This design was run with modified .lib files in place of the original ASAP7 PDK's. Gate delays, capacitances and power were changed (see the excerpt below), so these are not the results of the original ASAP7. The PDK's .lef, .gds and wire RC files are unchanged.

==> src/rtl/instr_type_decoder_pkg.sv <==
// Shared types for the decode-stage front end.
// Opcode and ALU-op constants, buffer states and the decoded bundle.
package decoder_pkg;

  localparam int INSTR_W = 32;

  localparam logic [6:0] OPC_R      = 7'b0110011;
  localparam logic [6:0] OPC_I      = 7'b0010011;
  localparam logic [6:0] OPC_STORE  = 7'b0100011;
  localparam logic [6:0] OPC_LOAD   = 7'b0000011;
  localparam logic [6:0] OPC_BRANCH = 7'b1100011;
  localparam logic [6:0] OPC_JAL    = 7'b1101111;
  localparam logic [6:0] OPC_JALR   = 7'b1100111;
  localparam logic [6:0] OPC_LUI    = 7'b0110111;

  localparam logic [2:0] ALUOP_R       = 3'b000;
  localparam logic [2:0] ALUOP_I       = 3'b001;
  localparam logic [2:0] ALUOP_BRANCH  = 3'b010;
  localparam logic [2:0] ALUOP_JUMP    = 3'b011;
  localparam logic [2:0] ALUOP_LOAD    = 3'b100;
  localparam logic [2:0] ALUOP_STORE   = 3'b101;
  localparam logic [2:0] ALUOP_LUI     = 3'b110;
  localparam logic [2:0] ALUOP_ILLEGAL = 3'b111;

  typedef enum logic [1:0] {
    EMPTY = 2'd0,
    ONE   = 2'd1,
    FULL  = 2'd2
  } buf_state_e;

  typedef struct packed {
    logic [INSTR_W-1:0] instr;
    logic               r_type;
    logic               i_type;
    logic               store;
    logic               load;
    logic               branch;
    logic               jal;
    logic               jalr;
    logic               lui;
    logic [2:0]         aluop;
    logic               illegal;
  } dec_t;

endpackage

==> src/rtl/instr_type_decoder_if.sv <==
// Fetch-side and execute-side handshakes of the type decoder.
// slave is the decoder view, master the fetch/execute view.
interface instr_type_decoder_if;
  import decoder_pkg::*;

  logic [INSTR_W-1:0] instr_i;
  logic               instr_valid_i;
  logic               instr_ready_o;
  logic               flush_i;
  logic               out_valid_o;
  logic               out_ready_i;
  logic [INSTR_W-1:0] instr_o;
  logic               r_type_o;
  logic               i_type_o;
  logic               store_o;
  logic               load_o;
  logic               branch_o;
  logic               jal_o;
  logic               jalr_o;
  logic               lui_o;
  logic [2:0]         aluop_o;
  logic               illegal_o;
  logic [31:0]        perf_cnt_o;

  modport slave (
    input  instr_i, instr_valid_i, flush_i, out_ready_i,
    output instr_ready_o, out_valid_o, instr_o,
    output r_type_o, i_type_o, store_o, load_o,
    output branch_o, jal_o, jalr_o, lui_o,
    output aluop_o, illegal_o, perf_cnt_o
  );

  modport master (
    output instr_i, instr_valid_i, flush_i, out_ready_i,
    input  instr_ready_o, out_valid_o, instr_o,
    input  r_type_o, i_type_o, store_o, load_o,
    input  branch_o, jal_o, jalr_o, lui_o,
    input  aluop_o, illegal_o, perf_cnt_o
  );

endinterface

==> src/rtl/instr_type_decoder_opcode_classify.sv <==
// Combinational RV32I opcode classifier.
// Maps instr[6:0] to one-hot type strobes and the ALU op class.
module opcode_classify
  import decoder_pkg::*;
(
  input  logic [INSTR_W-1:0] instr,
  output dec_t               dec
);

  logic [6:0] opc;

  assign opc = instr[6:0];

  always_comb begin
    dec       = '0;
    dec.instr = instr;
    unique case (1'b1)
      (opc == OPC_R): begin
        dec.r_type = 1'b1;
        dec.aluop  = ALUOP_R;
      end
      (opc == OPC_I): begin
        dec.i_type = 1'b1;
        dec.aluop  = ALUOP_I;
      end
      (opc == OPC_STORE): begin
        dec.store = 1'b1;
        dec.aluop = ALUOP_STORE;
      end
      (opc == OPC_LOAD): begin
        dec.load  = 1'b1;
        dec.aluop = ALUOP_LOAD;
      end
      (opc == OPC_BRANCH): begin
        dec.branch = 1'b1;
        dec.aluop  = ALUOP_BRANCH;
      end
      (opc == OPC_JAL): begin
        dec.jal   = 1'b1;
        dec.aluop = ALUOP_JUMP;
      end
      (opc == OPC_JALR): begin
        dec.jalr  = 1'b1;
        dec.aluop = ALUOP_JUMP;
      end
      (opc == OPC_LUI): begin
        dec.lui   = 1'b1;
        dec.aluop = ALUOP_LUI;
      end
      default: begin
        dec.aluop   = ALUOP_ILLEGAL;
        dec.illegal = 1'b1;
      end
    endcase
  end

endmodule

==> src/rtl/instr_type_decoder.sv <==
// Decode front end: opcode classify into a 2-entry skid buffer.
// INSTR_TYPE_DECODER_PERF_CNT_EN adds a legal-instruction counter.
module instr_type_decoder
  import decoder_pkg::*;
#(
  parameter int XLEN = 32
) (
  input  logic clk_i,
  input  logic rst_ni,
  instr_type_decoder_if.slave bus
);

  if (XLEN != INSTR_W) begin : g_xlen_check
    $error("instr_type_decoder supports XLEN=32 only");
  end

  buf_state_e state;
  dec_t       dec_in;
  dec_t       out_q;
  dec_t       skid_q;
  dec_t       out_d;
  logic       ready;
  logic       valid;
  logic       in_xfer;
  logic       out_xfer;

  opcode_classify u_classify (
    .instr (bus.instr_i),
    .dec   (dec_in)
  );

  assign ready    = (state != FULL);
  assign valid    = (state != EMPTY);
  assign in_xfer  = bus.instr_valid_i && ready;
  assign out_xfer = valid && bus.out_ready_i;

  always_ff @(posedge clk_i or negedge rst_ni) begin
    if (!rst_ni) begin
      state  <= EMPTY;
      out_q  <= '0;
      skid_q <= '0;
    end else if (bus.flush_i) begin
      state <= EMPTY;
    end else begin
      unique case (state)
        EMPTY: begin
          if (in_xfer) begin
            out_q <= dec_in;
            state <= ONE;
          end
        end
        ONE: begin
          if (in_xfer && out_xfer) begin
            out_q <= dec_in;
          end else if (in_xfer) begin
            skid_q <= dec_in;
            state  <= FULL;
          end else if (out_xfer) begin
            state <= EMPTY;
          end
        end
        FULL: begin
          if (out_xfer) begin
            out_q <= skid_q;
            state <= ONE;
          end
        end
        default: state <= EMPTY;
      endcase
    end
  end

  // Stale register contents never leak out while nothing is presented
  assign out_d = valid ? out_q : '0;

  assign bus.instr_ready_o = ready;
  assign bus.out_valid_o   = valid;
  assign bus.instr_o       = out_d.instr;
  assign bus.r_type_o      = out_d.r_type;
  assign bus.i_type_o      = out_d.i_type;
  assign bus.store_o       = out_d.store;
  assign bus.load_o        = out_d.load;
  assign bus.branch_o      = out_d.branch;
  assign bus.jal_o         = out_d.jal;
  assign bus.jalr_o        = out_d.jalr;
  assign bus.lui_o         = out_d.lui;
  assign bus.aluop_o       = out_d.aluop;
  assign bus.illegal_o     = out_d.illegal;

`ifdef INSTR_TYPE_DECODER_PERF_CNT_EN
  logic [31:0] perf_q;

  always_ff @(posedge clk_i or negedge rst_ni) begin
    if (!rst_ni) begin
      perf_q <= '0;
    end else if (out_xfer && !out_q.illegal) begin
      perf_q <= perf_q + 32'd1;
    end
  end

  assign bus.perf_cnt_o = perf_q;
`else
  assign bus.perf_cnt_o = '0;
`endif

endmodule

==> src/flat_wrapper.sv <==
// flat-port wrapper written by rule: the top's interface ports become plain ports
module instr_type_decoder_flat import decoder_pkg::*;
#(
  parameter int XLEN = 32
)
  (clk_i, rst_ni, bus_instr_i, bus_instr_valid_i, bus_flush_i, bus_out_ready_i, bus_instr_ready_o, bus_out_valid_o, bus_instr_o, bus_r_type_o, bus_i_type_o, bus_store_o, bus_load_o, bus_branch_o, bus_jal_o, bus_jalr_o, bus_lui_o, bus_aluop_o, bus_illegal_o, bus_perf_cnt_o);
  instr_type_decoder_if bus_i ();
  input  logic clk_i;
  input  logic rst_ni;
  input wire logic [$bits(bus_i.instr_i)-1:0] bus_instr_i;
  input wire logic [$bits(bus_i.instr_valid_i)-1:0] bus_instr_valid_i;
  input wire logic [$bits(bus_i.flush_i)-1:0] bus_flush_i;
  input wire logic [$bits(bus_i.out_ready_i)-1:0] bus_out_ready_i;
  output wire logic [$bits(bus_i.instr_ready_o)-1:0] bus_instr_ready_o;
  output wire logic [$bits(bus_i.out_valid_o)-1:0] bus_out_valid_o;
  output wire logic [$bits(bus_i.instr_o)-1:0] bus_instr_o;
  output wire logic [$bits(bus_i.r_type_o)-1:0] bus_r_type_o;
  output wire logic [$bits(bus_i.i_type_o)-1:0] bus_i_type_o;
  output wire logic [$bits(bus_i.store_o)-1:0] bus_store_o;
  output wire logic [$bits(bus_i.load_o)-1:0] bus_load_o;
  output wire logic [$bits(bus_i.branch_o)-1:0] bus_branch_o;
  output wire logic [$bits(bus_i.jal_o)-1:0] bus_jal_o;
  output wire logic [$bits(bus_i.jalr_o)-1:0] bus_jalr_o;
  output wire logic [$bits(bus_i.lui_o)-1:0] bus_lui_o;
  output wire logic [$bits(bus_i.aluop_o)-1:0] bus_aluop_o;
  output wire logic [$bits(bus_i.illegal_o)-1:0] bus_illegal_o;
  output wire logic [$bits(bus_i.perf_cnt_o)-1:0] bus_perf_cnt_o;
  assign bus_i.instr_i = bus_instr_i;
  assign bus_i.instr_valid_i = bus_instr_valid_i;
  assign bus_i.flush_i = bus_flush_i;
  assign bus_i.out_ready_i = bus_out_ready_i;
  assign bus_instr_ready_o = bus_i.instr_ready_o;
  assign bus_out_valid_o = bus_i.out_valid_o;
  assign bus_instr_o = bus_i.instr_o;
  assign bus_r_type_o = bus_i.r_type_o;
  assign bus_i_type_o = bus_i.i_type_o;
  assign bus_store_o = bus_i.store_o;
  assign bus_load_o = bus_i.load_o;
  assign bus_branch_o = bus_i.branch_o;
  assign bus_jal_o = bus_i.jal_o;
  assign bus_jalr_o = bus_i.jalr_o;
  assign bus_lui_o = bus_i.lui_o;
  assign bus_aluop_o = bus_i.aluop_o;
  assign bus_illegal_o = bus_i.illegal_o;
  assign bus_perf_cnt_o = bus_i.perf_cnt_o;
  instr_type_decoder #(.XLEN(XLEN)) u_core (.clk_i(clk_i), .rst_ni(rst_ni), .bus(bus_i));
endmodule
==> config.mk <==
export PLATFORM = asap7
export DESIGN_NAME = instr_type_decoder_flat
export DESIGN_NICKNAME = d
export VERILOG_FILES = /design/src/rtl/instr_type_decoder_pkg.sv /design/src/rtl/instr_type_decoder_if.sv /design/src/rtl/instr_type_decoder_opcode_classify.sv /design/src/rtl/instr_type_decoder.sv /design/src/flat_wrapper.sv
export SDC_FILE = /design/constraint.sdc
export NUM_CORES = 1
export LEC_CHECK = 0
export ABC_AREA = 1
export BC_NLDM_LIB_FILES = /design/modified/asap7sc7p5t_AO_RVT_FF_nldm_211120.lib /design/modified/asap7sc7p5t_INVBUF_RVT_FF_nldm_220122.lib /design/modified/asap7sc7p5t_OA_RVT_FF_nldm_211120.lib /design/modified/asap7sc7p5t_SIMPLE_RVT_FF_nldm_211120.lib /design/modified/asap7sc7p5t_SEQ_RVT_FF_nldm_220123.lib
export BUFFER_PORTS_ARGS = -buffer_cell BUFx4_ASAP7_75t_R
export CAP_MARGIN = 10
export CORE_MARGIN = 1.2
export CORE_UTILIZATION = 61
export CORNER = BC
export DETAILED_ROUTE_END_ITERATION = 7
export GPL_TIMING_DRIVEN = 0
export PLACE_DENSITY = 0.95
export SYNTH_ARGS = -nofsm -noshare
export SYNTH_HDL_FRONTEND = slang
export SYNTH_SLANG_ARGS = --single-unit
==> constraint.sdc <==
# times in ps, capacitances in fF
create_clock -name clk_i -period 360 [get_ports clk_i]
set_input_delay 18 -clock clk_i [delete_from_list [all_inputs] [get_ports clk_i]]
set_output_delay 18 -clock clk_i [all_outputs]
set_load 5 [all_outputs]
==> asap7_excerpts/config.mk <==
# From asap7/config.mk (excerpt)
# A value set with ?= is a default, which the design's own settings replace.
export DONT_USE_CELLS          = *x1p*_ASAP7* *xp*_ASAP7*
export DONT_USE_CELLS          += SDF* ICG*
export IO_PLACER_H             ?= M4
export IO_PLACER_V             ?= M5
export MIN_ROUTING_LAYER       ?= M2
export MIN_CLK_ROUTING_LAYER   ?= M4
export MAX_ROUTING_LAYER       ?= M7
==> asap7_excerpts/tech.lef <==
# From asap7/lef/asap7_tech_1x_201209.lef (excerpt)
LAYER M2
  TYPE ROUTING ;
  DIRECTION HORIZONTAL ;
  WIDTH 0.018 ;
  PITCH 0.045 0.036 ;
END M2
LAYER M3
  TYPE ROUTING ;
  DIRECTION VERTICAL ;
  PITCH 0.036 ;
  WIDTH 0.018 ;
END M3
LAYER M4
  TYPE ROUTING ;
  DIRECTION HORIZONTAL ;
  PITCH 0.048 ;
  WIDTH 0.024 ;
END M4
LAYER M5
  TYPE ROUTING ;
  DIRECTION VERTICAL ;
  PITCH 0.048 ;
  WIDTH 0.024 ;
END M5
LAYER M6
  TYPE ROUTING ;
  DIRECTION HORIZONTAL ;
  PITCH 0.064 ;
  WIDTH 0.032 ;
END M6
LAYER M7
  TYPE ROUTING ;
  DIRECTION VERTICAL ;
  PITCH 0.064 ;
  WIDTH 0.032 ;
  TYPE ROUTING ;
  DIRECTION VERTICAL ;
END M7
# From asap7/lef/asap7sc7p5t_28_R_1x_220121a.lef (excerpt)
SITE asap7sc7p5t
  CLASS CORE ;
  SIZE 0.054 BY 0.270 ;
END asap7sc7p5t
==> asap7_excerpts/setRC.tcl <==
# From asap7/setRC.tcl (excerpt)
# Resistance in kohm and capacitance in fF, per um of wire. Final timing uses extracted values instead.
set_layer_rc -layer M2 -resistance 4.62311E-02 -capacitance 1.84542E-01
set_layer_rc -layer M3 -resistance 3.63251E-02 -capacitance 1.53955E-01
set_layer_rc -layer M4 -resistance 2.03083E-02 -capacitance 1.89434E-01
set_layer_rc -layer M5 -resistance 1.93005E-02 -capacitance 1.71593E-01
set_layer_rc -layer M6 -resistance 1.18619E-02 -capacitance 1.76146E-01
set_layer_rc -layer M7 -resistance 1.25311E-02 -capacitance 1.47030E-01
set_wire_rc -signal -resistance 3.23151E-02 -capacitance 1.73323E-01
set_wire_rc -clock -resistance 5.13971E-02 -capacitance 1.44549E-01
==> asap7_excerpts/modified/cells.lib <==
/* Modified .lib (not the original ASAP7 values) */
/* Excerpt of the modified library that the flow read. It holds, for a selection of cell families,
   the type with the most instances after synthesis (run 1). It also covers part of the worst setup
   path after layout (run 1). Some of that path's arcs have their delay table, with only the index
   points near the path's slews and loads. The other tables are samples, cut to their first index
   points. All files have the units and conditions of the first. Other cells, attributes and tables
   are omitted. */
/* /design/modified/asap7sc7p5t_AO_RVT_FF_nldm_211120.lib (modified) */
library (asap7sc7p5t_AO_RVT_FF_nldm_211120) {
  delay_model : table_lookup;
  capacitive_load_unit (1,ff);
  leakage_power_unit : "1pW";
  time_unit : "1ps";
  voltage_unit : "1V";
  nom_voltage : 0.77;
  lu_table_template (delay_template_7x7_x1) {
    variable_1 : input_net_transition;
    variable_2 : total_output_net_capacitance;
  }
  cell (AO21x1_ASAP7_75t_R) {
    area : 0.08748;
    leakage_power () {
      value : 168.951;
    }
    pin (Y) {
      direction : output;
      function : "(A1 * A2) + (B)";
      max_capacitance : 46.08;
      timing () {
        related_pin : "A1";
        timing_sense : positive_unate;
        timing_type : combinational;
        cell_fall (delay_template_7x7_x1) {
          index_1 ("10, 20, 40");
          index_2 ("0.72, 1.44");
          values ( \
            "14.4896, 16.4977", \
            "17.1358, 19.1604", \
            "21.0076, 23.0776" \
          );
        }
      }
    }
    pin (A1) {
      direction : input;
      capacitance : 0.76881;
      rise_capacitance : 0.76881;
      fall_capacitance : 0.75838;
    }
    pin (A2) {
      direction : input;
      capacitance : 0.786375;
      rise_capacitance : 0.786375;
      fall_capacitance : 0.786161;
    }
    pin (B) {
      direction : input;
      capacitance : 0.786734;
      rise_capacitance : 0.777254;
      fall_capacitance : 0.786734;
    }
  }
}
/* /design/modified/asap7sc7p5t_INVBUF_RVT_FF_nldm_220122.lib (modified) */
library (asap7sc7p5t_INVBUF_RVT_FF_nldm_211120) {
  lu_table_template (delay_template_7x7_x1) {
    variable_1 : input_net_transition;
    variable_2 : total_output_net_capacitance;
  }
  cell (BUFx2_ASAP7_75t_R) {
    area : 0.0729;
    leakage_power () {
      value : 182.655;
    }
    pin (Y) {
      direction : output;
      function : "A";
      max_capacitance : 92.16;
      timing () {
        related_pin : "A";
        timing_sense : positive_unate;
        timing_type : combinational;
        cell_fall (delay_template_7x7_x1) {
          index_1 ("10, 20, 40");
          index_2 ("11.52, 23.04");
          values ( \
            "25.1741, 37.3003", \
            "27.9594, 40.079", \
            "32.5527, 44.6878" \
          );
        }
      }
    }
    pin (A) {
      direction : input;
      capacitance : 0.559731;
      rise_capacitance : 0.559731;
      fall_capacitance : 0.559405;
    }
  }
  cell (BUFx3_ASAP7_75t_R) {
    area : 0.08748;
    pin (Y) {
      direction : output;
      function : "A";
      max_capacitance : 92.16;
      timing () {
        related_pin : "A";
        timing_sense : positive_unate;
        timing_type : combinational;
        cell_fall (delay_template_7x7_x1) {
          index_1 ("10, 20, 40");
          index_2 ("2.88, 5.76, 11.52");
          values ( \
            "13.8607, 16.2994, 20.619", \
            "16.6332, 19.0764, 23.4076", \
            "20.8742, 23.4257, 27.8421" \
          );
        }
      }
    }
    pin (A) {
      direction : input;
      capacitance : 0.672708;
      rise_capacitance : 0.672565;
      fall_capacitance : 0.672708;
    }
  }
  cell (BUFx4_ASAP7_75t_R) {
    area : 0.10206;
    pin (Y) {
      direction : output;
      function : "A";
      max_capacitance : 184.32;
      timing () {
        related_pin : "A";
        timing_sense : positive_unate;
        timing_type : combinational;
        cell_rise (delay_template_7x7_x1) {
          index_1 ("5, 10");
          index_2 ("2.88, 5.76");
          values ( \
            "16.1476, 18.5482", \
            "17.5436, 20.0017" \
          );
        }
      }
    }
    pin (A) {
      direction : input;
      capacitance : 0.564507;
      rise_capacitance : 0.564507;
      fall_capacitance : 0.564044;
    }
  }
  cell (INVx1_ASAP7_75t_R) {
    area : 0.04374;
    leakage_power () {
      value : 74.6911;
    }
    pin (Y) {
      direction : output;
      function : "!A";
      max_capacitance : 46.08;
      timing () {
        related_pin : "A";
        timing_sense : negative_unate;
        timing_type : combinational;
        cell_rise (delay_template_7x7_x1) {
          index_1 ("5, 10");
          index_2 ("0.72, 1.44, 2.88");
          values ( \
            "2.62551, 3.62383, 5.57869", \
            "3.37267, 4.47393, 6.41998" \
          );
        }
      }
    }
    pin (A) {
      direction : input;
      capacitance : 0.683716;
      rise_capacitance : 0.683678;
      fall_capacitance : 0.683716;
    }
  }
}
/* /design/modified/asap7sc7p5t_OA_RVT_FF_nldm_211120.lib (modified) */
library (asap7sc7p5t_OA_RVT_FF_nldm_211120) {
  lu_table_template (delay_template_7x7_x1) {
    variable_1 : input_net_transition;
    variable_2 : total_output_net_capacitance;
  }
  power_lut_template (power_template_7x7_x1) {
    variable_1 : input_transition_time;
    variable_2 : total_output_net_capacitance;
  }
  cell (OA21x2_ASAP7_75t_R) {
    area : 0.10206;
    leakage_power () {
      value : 223.763;
    }
    pin (Y) {
      direction : output;
      function : "(A1 * B) + (A2 * B)";
      max_capacitance : 92.16;
      timing () {
        related_pin : "A1";
        timing_sense : positive_unate;
        timing_type : combinational;
        cell_rise (delay_template_7x7_x1) {
          index_1 ("5, 10");
          index_2 ("1.44, 2.88");
          values ( \
            "9.46806, 11", \
            "10.3528, 11.885" \
          );
        }
      }
      internal_power () {
        related_pin : "B";
        when : "(!A1 * A2)";
        rise_power (power_template_7x7_x1) {
          index_1 ("5, 10");
          index_2 ("1.44, 2.88");
          values ( \
            "0.168036, 0.175812", \
            "0.16347, 0.17073" \
          );
        }
      }
    }
    pin (A1) {
      direction : input;
      capacitance : 0.717294;
      rise_capacitance : 0.707739;
      fall_capacitance : 0.717294;
    }
    pin (A2) {
      direction : input;
      capacitance : 0.752248;
      rise_capacitance : 0.752248;
      fall_capacitance : 0.752168;
    }
    pin (B) {
      direction : input;
      capacitance : 0.738132;
      rise_capacitance : 0.738132;
      fall_capacitance : 0.729932;
    }
  }
}
/* /design/modified/asap7sc7p5t_SIMPLE_RVT_FF_nldm_211120.lib (modified) */
library (asap7sc7p5t_SIMPLE_RVT_FF_nldm_250407) {
  lu_table_template (delay_template_7x7) {
    variable_1 : input_net_transition;
    variable_2 : total_output_net_capacitance;
  }
  power_lut_template (power_template_7x7) {
    variable_1 : input_transition_time;
    variable_2 : total_output_net_capacitance;
  }
  cell (AND3x1_ASAP7_75t_R) {
    area : 0.08748;
    cell_leakage_power : 136.702;
    leakage_power () {
      value : 136.702;
    }
    pin (Y) {
      direction : output;
      function : "(A * B * C)";
      max_capacitance : 46.08;
      timing () {
        related_pin : "A";
        timing_sense : positive_unate;
        timing_type : combinational;
        cell_rise (delay_template_7x7) {
          index_1 ("5, 10");
          index_2 ("0.72, 1.44");
          values ( \
            "14.2706, 16.59", \
            "15.4083, 17.7147" \
          );
        }
      }
    }
    pin (A) {
      direction : input;
      capacitance : 0.601056;
      rise_capacitance : 0.600228;
      fall_capacitance : 0.601056;
    }
    pin (B) {
      direction : input;
      capacitance : 0.563451;
      rise_capacitance : 0.563451;
      fall_capacitance : 0.553174;
    }
    pin (C) {
      direction : input;
      capacitance : 0.593784;
      rise_capacitance : 0.593784;
      fall_capacitance : 0.5828;
    }
  }
  cell (NAND2x1_ASAP7_75t_R) {
    area : 0.08748;
    cell_leakage_power : 98.5808;
    leakage_power () {
      value : 98.5808;
    }
    pin (Y) {
      direction : output;
      function : "(!A) + (!B)";
      max_capacitance : 46.08;
      timing () {
        related_pin : "A";
        timing_sense : negative_unate;
        timing_type : combinational;
        cell_rise (delay_template_7x7) {
          index_1 ("5, 10");
          index_2 ("0.72, 1.44");
          values ( \
            "4.03257, 5.07374", \
            "4.88487, 5.93226" \
          );
        }
      }
      internal_power () {
        related_pin : "B";
        rise_power (power_template_7x7) {
          index_1 ("5, 10, 20");
          index_2 ("0.72, 1.44, 2.88");
          values ( \
            "0.243452, 0.266172, 0.28696", \
            "0.222043, 0.241755, 0.264682", \
            "0.214474, 0.226266, 0.242087" \
          );
        }
      }
    }
    pin (A) {
      direction : input;
      capacitance : 0.917133;
      rise_capacitance : 0.917133;
      fall_capacitance : 0.888513;
    }
    pin (B) {
      direction : input;
      capacitance : 0.918467;
      rise_capacitance : 0.917099;
      fall_capacitance : 0.918467;
    }
  }
  cell (NOR2x1_ASAP7_75t_R) {
    area : 0.08748;
    cell_leakage_power : 66.9744;
    leakage_power () {
      value : 66.9744;
    }
    pin (Y) {
      direction : output;
      function : "(!A * !B)";
      max_capacitance : 46.08;
      timing () {
        related_pin : "A";
        timing_sense : negative_unate;
        timing_type : combinational;
        cell_rise (delay_template_7x7) {
          index_1 ("5, 10, 20");
          index_2 ("0.72, 1.44");
          values ( \
            "6.0407, 7.72253", \
            "7.12574, 8.86125", \
            "8.52362, 10.5928" \
          );
        }
      }
    }
    pin (A) {
      direction : input;
      capacitance : 0.99139;
      rise_capacitance : 0.958003;
      fall_capacitance : 0.99139;
    }
    pin (B) {
      direction : input;
      capacitance : 1.00481;
      rise_capacitance : 1.00481;
      fall_capacitance : 1.00303;
    }
  }
  cell (OR2x2_ASAP7_75t_R) {
    area : 0.08748;
    cell_leakage_power : 134.567;
    leakage_power () {
      value : 134.567;
    }
    pin (Y) {
      direction : output;
      function : "(A) + (B)";
      max_capacitance : 92.16;
      timing () {
        related_pin : "A";
        timing_sense : positive_unate;
        timing_type : combinational;
        cell_rise (delay_template_7x7) {
          index_1 ("5, 10, 20");
          index_2 ("1.44, 2.88");
          values ( \
            "7.99887, 9.31784", \
            "8.87286, 10.1884", \
            "10.5201, 11.8356" \
          );
        }
      }
    }
    pin (A) {
      direction : input;
      capacitance : 0.648754;
      rise_capacitance : 0.634507;
      fall_capacitance : 0.648754;
    }
    pin (B) {
      direction : input;
      capacitance : 0.646407;
      rise_capacitance : 0.646407;
      fall_capacitance : 0.645762;
    }
  }
  cell (TIEHIx1_ASAP7_75t_R) {
    area : 0.04374;
    cell_leakage_power : 1.97185;
    leakage_power () {
      value : 1.97185;
    }
    pin (H) {
      direction : output;
      function : "1";
    }
  }
}
/* /design/modified/asap7sc7p5t_SEQ_RVT_FF_nldm_220123.lib (modified) */
library (asap7sc7p5t_SEQ_RVT_FF_nldm_220123) {
  lu_table_template (delay_template_7x7) {
    variable_1 : input_net_transition;
    variable_2 : total_output_net_capacitance;
  }
  power_lut_template (passive_power_template_7x1) {
    variable_1 : input_transition_time;
  }
  cell (DFFASRHQNx1_ASAP7_75t_R) {
    area : 0.37908;
    leakage_power () {
      value : 224.992;
    }
    pin (QN) {
      direction : output;
      function : "IQN";
      max_capacitance : 46.08;
      timing () {
        related_pin : "CLK";
        timing_sense : non_unate;
        timing_type : rising_edge;
        cell_fall (delay_template_7x7) {
          index_1 ("5, 10, 20");
          index_2 ("1.44, 2.88");
          values ( \
            "31.5437, 36.4701", \
            "32.7428, 37.6697", \
            "34.9236, 39.8573" \
          );
        }
      }
    }
    pin (CLK) {
      direction : input;
      capacitance : 0.417616;
      rise_capacitance : 0.417616;
      fall_capacitance : 0.417455;
      internal_power () {
        when : "(!D * !RESETN * !SETN * !QN)";
        rise_power (passive_power_template_7x1) {
          index_1 ("5, 10");
          values ( \
            "0.297705, 0.293397" \
          );
        }
      }
    }
    pin (D) {
      direction : input;
      capacitance : 0.517446;
      rise_capacitance : 0.517446;
      fall_capacitance : 0.515024;
    }
    pin (RESETN) {
      direction : input;
      capacitance : 0.666414;
      rise_capacitance : 0.666414;
      fall_capacitance : 0.664251;
    }
    pin (SETN) {
      direction : input;
      capacitance : 0.966502;
      rise_capacitance : 0.964551;
      fall_capacitance : 0.966502;
    }
    ff (IQN,IQNN) {
      clear : "!SETN";
      clocked_on : "CLK";
      next_state : "!D";
      preset : "!RESETN";
    }
  }
}
Results with the modified .lib:
# The excerpt's cells in the synthesized netlist (run 1)
# lib_cell n area_um2
set synth_cells_by_type {}
lappend synth_cells_by_type {NAND2x1 167 14.609}
lappend synth_cells_by_type {OA21x2 119 12.145}
lappend synth_cells_by_type {DFFASRHQNx1 90 34.117}
lappend synth_cells_by_type {INVx1 82 3.587}
lappend synth_cells_by_type {BUFx2 50 3.645}
lappend synth_cells_by_type {AO21x1 41 3.587}
lappend synth_cells_by_type {BUFx3 5 0.437}
lappend synth_cells_by_type {NOR2x1 4 0.350}
lappend synth_cells_by_type {OR2x2 2 0.175}
lappend synth_cells_by_type {AND3x1 1 0.087}
lappend synth_cells_by_type {TIEHIx1 1 0.044}
lappend synth_cells_by_type {{other types (11)} 46 6.371}
lappend synth_cells_by_type {total 608 79.155}

# Worst setup path after layout (run 1), arc by arc
# Extracted parasitics: loads include the wires, and delays are computed at the effective capacitance, not at the whole load.
dict set report layout_launch {
  path_type {reg-to-output}
  launch_clk_at_ps 41.1
}
# lib_cell pins edges wire_delay_in_ps input_transition_ps fanout output_load_fF cell_delay_ps out_arrival_ps
set layout_path_arcs {}
lappend layout_path_arcs {DFFASRHQNx1 {CLK -> QN} {rise -> fall} 0.0 15.2 2 1.54 34.2 75.2}
lappend layout_path_arcs {BUFx3 {A -> Y} {fall -> fall} 0.1 15.4 10 9.54 19.9 95.2}
lappend layout_path_arcs {BUFx2 {A -> Y} {fall -> fall} 0.9 18.9 10 12.05 27.5 123.6}
lappend layout_path_arcs {AO21x1 {A1 -> Y} {fall -> fall} 1.0 31.6 1 1.29 20.9 145.6}
lappend layout_path_arcs {INVx1 {A -> Y} {fall -> rise} 0.2 9.7 1 0.58 3.1 148.9}
lappend layout_path_arcs {BUFx4 {A -> Y} {rise -> rise} 0.0 3.4 1 5.16 17.4 166.3}
dict set report layout_capture {
  arrival_ps 166.8
  required_time_ps 342.0
  slack_ps 175.2
}

Results with the modified .lib:
==> metrics.md, run 1 <==
| Metric | Value |
|---|---|
| Worst R2R Path Depth | 6 |
| Pin count of the biggest net entering global routing | 91 |
| Global-route wire length before repair | 2770 um |
| DP HPWL | 1240 um |
| Initial core utilization | 63.1% |
| CTS Buf Count | 9 |
| Clock Path Buffers | 2 |
| Routed vias/inst | 6.29 |
| Via count | 6061 |
| Die H | 13.8 um |
| Layout overhead on the synthesized area | 27.7% |
| Register area share after synthesis | 43.1% |
| Dominant cell type by area after synthesis | DFFASRHQNx1 |
| Fin. Hold Viols | 1 |
| Ranking of synthesized cells by area | DFFASRHQNx1 43%, NAND2x1 18%, OA21x2 15% |
| Top achievable clock speed | 5410 MHz |
| Mapped Area | 79.2 sq um |
| Gr usage total | 11.2% |
| WL M2 | 557 um |
| FILL cells | 575 |
| Core area | 126 sq um |
| Post-layout net count | 913 |
| Final setup TNS | 0 ps |
| Port buffer count | 82 |
| Setup violators final | 0 |
| Yosys cell types | 22 |
| Outcome | finished, violations left |
| Count leader, synth | NAND2x1 |
| Unrepaired setup endpoints after global routing | false |
| Share of the synthesized area in the top cell type | 43.1% |
| PD cells | 15700 nW/um^2 |
| First drt pass iteration count | 4 |
| Clk slew on worst S/H paths | 16 ps |
| Crit. End Element | primary output |
| Worst min path class | input port to asynchronous set/reset pin |
| Routed M3 length | 920 um |
| Die Footprint | 190 sq um |
| Share of cells above drive strength 1 | 39.7% |
| Multi-input combinational cell area | 34.9 sq um |
| Final ANT Viol Nets | 0 |
| Die width | 13.8 um |
| LEAKAGE | 96.7 nW |
| Sink Count | 90 |
| Setup WS post-layout | 175 ps |
| Vias in the first global route | 5652 |
| Sequential cell area | 34.1 sq um |
| GRT overflow | 0 |
| M4 WL | 209 um |
| ANT cells | 0 |
| WS Path Type | register to primary output |
| Crit Path Max Fanout | 10 |
| DP Worst Slack | 222 ps |
| Rows | 41 |
| Worst skew pair latency | 41 ps |
| Crit path DAT | 167 ps |
| Critical path origin | u_core.state[1]$_DFFE_PN0P_ |
| Maximum VDD drop | 0.00489 V |
| DR DRC count | 0 |
| Minimum clock period | 185 ps |
| Synth cell count leaders | 167 x NAND2x1, 119 x OA21x2, 90 x DFFASRHQNx1 |
| Hold WS | -1.16 ps |
| Critical path launch point type | register |
| Data required, critical path | 342 ps |
| Slew @ Worst Pin | 158 ps |
| Ys flop type | DFFASRHQNx1 |
| Failing checks | hold timing |
| Synth warn | 1 |
| Syn avg cell area | 0.130 sq um |
| CTS tree | done |
| Crit share post-route | 51.3% |
| Async S/R FF share, synth | 100% |
| # Max-Cap Violations | 0 |
| Clk_skew | 1.69 ps |
| Slew Viols, Final | 0 |
| Initial DRC count | 98 |
| DR WL/cell | 1.83 um |
| Yosys reg bits | 90 |
| Clock Tree Root | BUFx4 |
| Ports | 115 |
| Routed WL | 1770 um |
| RR Startpoint | u_core.state[1]$_DFFE_PN0P_ |
| Mapped Cells | 608 |
| H-tree Lvls | 3 |
| Slew headroom | 50.6% |
| Gp weighted congestion | 0.547 |
## layer usage
metal | vias up | global-route usage, % | part of all wire (%)
M4 | 87 | 2.56 | 12
M6 | 0 | 0 | 0
M7 | - | 0 | 0
M5 | 0 | 4.01 | 4.5
M2 | 3177 | 23.9 | 32
M3 | 524 | 23.9 | 52
M1 | 2273 | - | -
## power breakdown
part           total [mW]  switching [mW]  internal [mW]
sequential          0.672           0.120          0.552
combinational       0.727           0.396          0.330
clock               0.192           0.109         0.0837
total                1.59           0.625          0.965
## sequential cells by signal, indices dropped and copies added, names as in the netlist
name / cells
u_core.state: 2
u_core.skid_q: 44
u_core.out_q: 44
## metrics by stage
step | area, sq um | total power [mW] | instances | utilization [%]
after floorplan | 84.4 | 1.23 | 728 | -
after global placement | 95.2 | 1.37 | 892 | 75.8
after detailed placement | 95.2 | 1.39 | 892 | 75.8
after CTS | 100 | 1.58 | 950 | 79.7
after global routing | 101 | 1.64 | 963 | 80.5
final | 101 | 1.59 | 963 | 80.5
## repair_timing
item / CTS / global route
setup buffers: 0 / 0
endpoints found under the setup margin: 0 / 0
resized for setup: 0 / 0
hold buffers: 42 / 13
hold endpoints to repair: 64 / 14
## area by class of cell
class	count	area share, %
buffer	68	6.20
clock buffer	16	1.86
inverter	85	3.72
multi-input combinational	363	34.6
sequential	90	33.8
tap	82	2.37
tie	122	5.28
timing repair buffer	137	12.2
## critical path, stage by stage (launching register included)
cell and delay [ps]:
DFFASRHQNx1 34, BUFx3 20, BUFx2 28, AO21x1 21, INVx1 3, BUFx4 17
## kinds of logic after synthesis
| kind of cell | count (synthesis) | share of synthesized area, % |
|---|---|---|
| other cells | 2 | 0.111 |
| compound gates | 173 | 21.8 |
| simple gates | 190 | 22.3 |
| flops | 90 | 43.1 |
| buf+inv | 153 | 12.7 |
## worst paths after layout
path / to / slack, ps
worst min-delay path: u_core.out_q[42]$_DFFE_PN0P_ / -1
max in group asynchronous: u_core.skid_q[16]$_DFFE_PN0P_ / 314
min in group clk_i: u_core.state[0]$_DFFE_PN0P_ / 2
worst min register to register: u_core.out_q[10]$_DFFE_PN0P_ / 29
worst max-delay path: bus_branch_o / 175
worst max register to register: u_core.out_q[33]$_DFFE_PN0P_ / 218
## placed cells by master (no fill, tap or decap), types with 2 or more instances in the layout
cell type and instances:
INVx1 82, NAND2x2 4, NOR2x1 4, BUFx6f 10, OA21x2 119, NAND3x1 11
OAI21x1 11, BUFx4 91, BUFx2 107, BUFx12f 3, DFFASRHQNx1 90, BUFx4f 2
BUFx8 3, AO21x1 41, TIEHIx1 90, TIELOx1 32, OR2x2 2, INVx2 3
NAND2x1 167, BUFx3 5
Power figures use the tool's default switching activity.
==> inputs of run 2 (changes only) <==
CORE_UTILIZATION = 57   (was 61)
PLACE_DENSITY = 0.92   (was 0.95)
clock period = 190 ps   (was 360 ps; I/O delays follow)
Results with the modified .lib:
==> metrics.md, run 2 (same netlist as run 1, synthesis figures left out) <==
| Metric | Value |
|---|---|
| FILL cells | 625 (was 575) |
| Post-CTS Setup Bufs | 0 (unchanged) |
| Unrepaired setup endpoints after global routing | false (unchanged) |
| Switching Power | 1.20 mW (was 625 uW) |
| Crit path buf inv count | 4 (unchanged) |
| LEAKAGE | 99.4 nW (was 96.7 nW) |
| Die H | 14.2 um (was 13.8 um) |
| Maximum VDD drop | 0.0107 V (was 0.00489 V) |
| Hold WS | 2.30 ps (was -1.16 ps) |
| Die Footprint | 201 sq um (was 190 sq um) |
| Sink Count | 90 (unchanged) |
| Crit. End Element | primary output (unchanged) |
| CP max stage cell | DFFASRHQNx1 (unchanged) |
| Ports | 115 (unchanged) |
| Slew Viols, Final | 0 (unchanged) |
| Crit share post-route | 93.1% |
| ANT cells | 0 (unchanged) |
| DP Worst Slack | 51.8 ps (was 222 ps) |
| DP HPWL | 1220 um (was 1240 um) |
| CP cell instances | BUFx3 -> BUFx2 -> AO21x1 -> INVx1 -> BUFx4 (unchanged) |
| Clock Tree Root | BUFx4 (unchanged) |
| Clock share of power | 12.3% (was 12.1%) |
| Die width | 14.2 um (was 13.8 um) |
| Crit path DAT | 167 ps (about the same) |
| Largest delay contributor family on the critical path | buffers and inverters (unchanged) |
| Vias in the first global route | 5929 (was 5652) |
| Top flop regs | u_core.out_q: 44 flops, u_core.skid_q: 44 flops, u_core.state: 2 flops (unchanged) |
| DR DRC count | 0 (unchanged) |
| Global-route wire length before repair | 2810 um (was 2770 um) |
| Slew @ Worst Pin | 150 ps (was 158 ps) |
| DR WL/cell | 1.77 um (was 1.83 um) |
| Via count | 6154 (was 6061) |
| Most frequent cells in the layout | 167 x NAND2x1, 133 x BUFx2, 119 x OA21x2 (was 167 x NAND2x1, 119 x OA21x2, 107 x BUFx2) |
| Gp weighted congestion | 0.563 (was 0.547) |
| Post-layout net count | 941 (was 913) |
| Worst path max stage delay | 34 ps (about the same) |
| Top achievable clock speed | 5660 MHz |
| Worst skew pair latency | 42 ps (was 41 ps) |
| CTS tree | done (unchanged) |
| Slew headroom | 53.1% (was 50.6%) |
| Routed WL | 1760 um (was 1770 um) |
| Switching share of total power | 39.5% (was 39.3%) |
| Port buffer count | 82 (unchanged) |
| Commonest non-fill, non-tap cell in the layout | NAND2x1 (unchanged) |
| Layout overhead on the synthesized area | 30.4% (was 27.7%) |
| Share of cells above drive strength 1 | 41.5% (was 39.7%) |
| Minimum clock period | 177 ps |
| Clock Path Buffers | 2 (unchanged) |
| PD cells | 29400 nW/um^2 (was 15700 nW/um^2) |
| Comb power frac | 45.8% (was 45.7%) |
| Initial DRC count | 93 (was 98) |
| Pin count of the biggest net entering global routing | 91 (unchanged) |
| GRT overflow | 0 (unchanged) |
| Clk slew on worst S/H paths | 17 ps (was 16 ps) |
| Critical path launch point type | register (unchanged) |
| Core area | 136 sq um (was 126 sq um) |
| Worst min path class | input port to register (was input port to asynchronous set/reset pin) |
| Routed vias/inst | 6.19 (was 6.29) |
| Setup WS post-layout | 13.2 ps (was 175 ps) |
| Internal | 1.83 mW (was 965 uW) |
| PostCTS Resize Cnt | 0 (unchanged) |
| Reg power frac | 41.9% (was 42.2%) |
| Final setup TNS | 0 ps (unchanged) |
| Final ANT Viol Nets | 0 (unchanged) |
| Clk_skew | 2.13 ps (was 1.69 ps) |
| Gr usage total | 10.9% (was 11.2%) |
| CTS Buf Count | 9 (unchanged) |
| # Max-Cap Violations | 0 (unchanged) |
| Setup violators final | 0 (unchanged) |
| Data required, critical path | 181 ps (was 342 ps) |
| Crit Path Max Fanout | 10 (unchanged) |
| Rows | 43 (was 41) |
| Outcome | complete, no violations (was finished, violations left) |
| WS Path Type | register to primary output (unchanged) |
| Initial core utilization | 58.2% (was 63.1%) |
| First drt pass iteration count | 4 (unchanged) |
| H-tree Lvls | 3 (unchanged) |
| Fin. Hold Viols | 0 (was 1) |
==> run 2: cell count changes in the layout (fill, tap and decap cells not counted) <==
cell	before	now
INVx3	0	2
BUFx16f	0	1
BUFx8	3	1
BUFx2	107	133
==> run 2: area by class of cell <==
class / count / area [sq um] / area share (%)
well taps: 86 / 2.51 / 2.43
tie cells: 122 / 5.34 / 5.17
repair buffers: 165 / 14.4 / 14.0
clock inverters: 2 / 0.146 / 0.141
flip-flops and latches: 90 / 34.1 / 33.1
multi-input cells: 363 / 34.9 / 33.8
inverters: 85 / 3.76 / 3.65
plain buffers: 68 / 6.27 / 6.08
clock buffers: 13 / 1.71 / 1.65
==> run 2: through the flow <==
| step | instances | util [%] | area, sq um | total power [mW] |
|---|---|---|---|---|
| after detailed placement | 896 | 70.0 | 95.3 | 2.63 |
| after floorplan | 728 | - | 84.4 | 2.34 |
| after global routing | 994 | 75.8 | 103 | 3.13 |
| after CTS | 987 | 75.5 | 103 | 3.02 |
| final | 994 | 75.8 | 103 | 3.03 |
| after global placement | 896 | 70.0 | 95.3 | 2.60 |
==> run 2: routing by layer <==
metal	track usage, %	wire (um)	vias to the layer above
M3	23.2	903	494
M4	3.12	225	92
M2	23.0	545	3240
M1	-	-	2328
M7	0	0	-
M6	0	0	0
M5	3.97	82	0
==> run 2: path summary, 6_finish.rpt <==
path	to	slack, ps	cells past startpoint	start
worst min register to register	u_core.out_q[8]$_DFFE_PN0P_	29	1	u_core.out_q[8]$_DFFE_PN0P_
worst min-delay path	u_core.skid_q[23]$_DFFE_PN0P_	2	4	bus_instr_i[11]
max in group asynchronous	u_core.out_q[1]$_DFFE_PN0P_	139	3	rst_ni
worst max-delay path	bus_instr_o[5]	13	5	u_core.state[1]$_DFFE_PN0P_
worst max register to register	u_core.out_q[22]$_DFFE_PN0P_	37	11	u_core.state[1]$_DFFE_PN0P_
min in group asynchronous	u_core.out_q[42]$_DFFE_PN0P_	7	3	rst_ni
==> run 2: what timing repair did <==
item / 4_1_cts / 5_1_grt
setup endpoints to repair: 0 / 0
hold endpoints to repair: 112 / 9
hold buffers: 76 / 7
==> run 2: worst reg2reg max path, stage by stage, from the launching register on <==
cell         delay (ps)
DFFASRHQNx1          34
BUFx3                20
NAND2x2              11
OAI22x1               5
BUFx2                12
INVx1                 5
NAND2x1               4
INVx2                 5
NAND2x2               8
BUFx6f               22
NAND2x1               7
OA21x2                9
==> run 2: power groups by stage <==
stage,clock network (mW),registers [mW],logic (mW)
3_3_place_gp,0,1.27,1.33
6_report,0.372,1.27,1.39
4_1_cts,0.373,1.27,1.38
2_1_floorplan,0,1.26,1.08
5_1_grt,0.393,1.29,1.45
3_5_place_dp,0,1.28,1.34
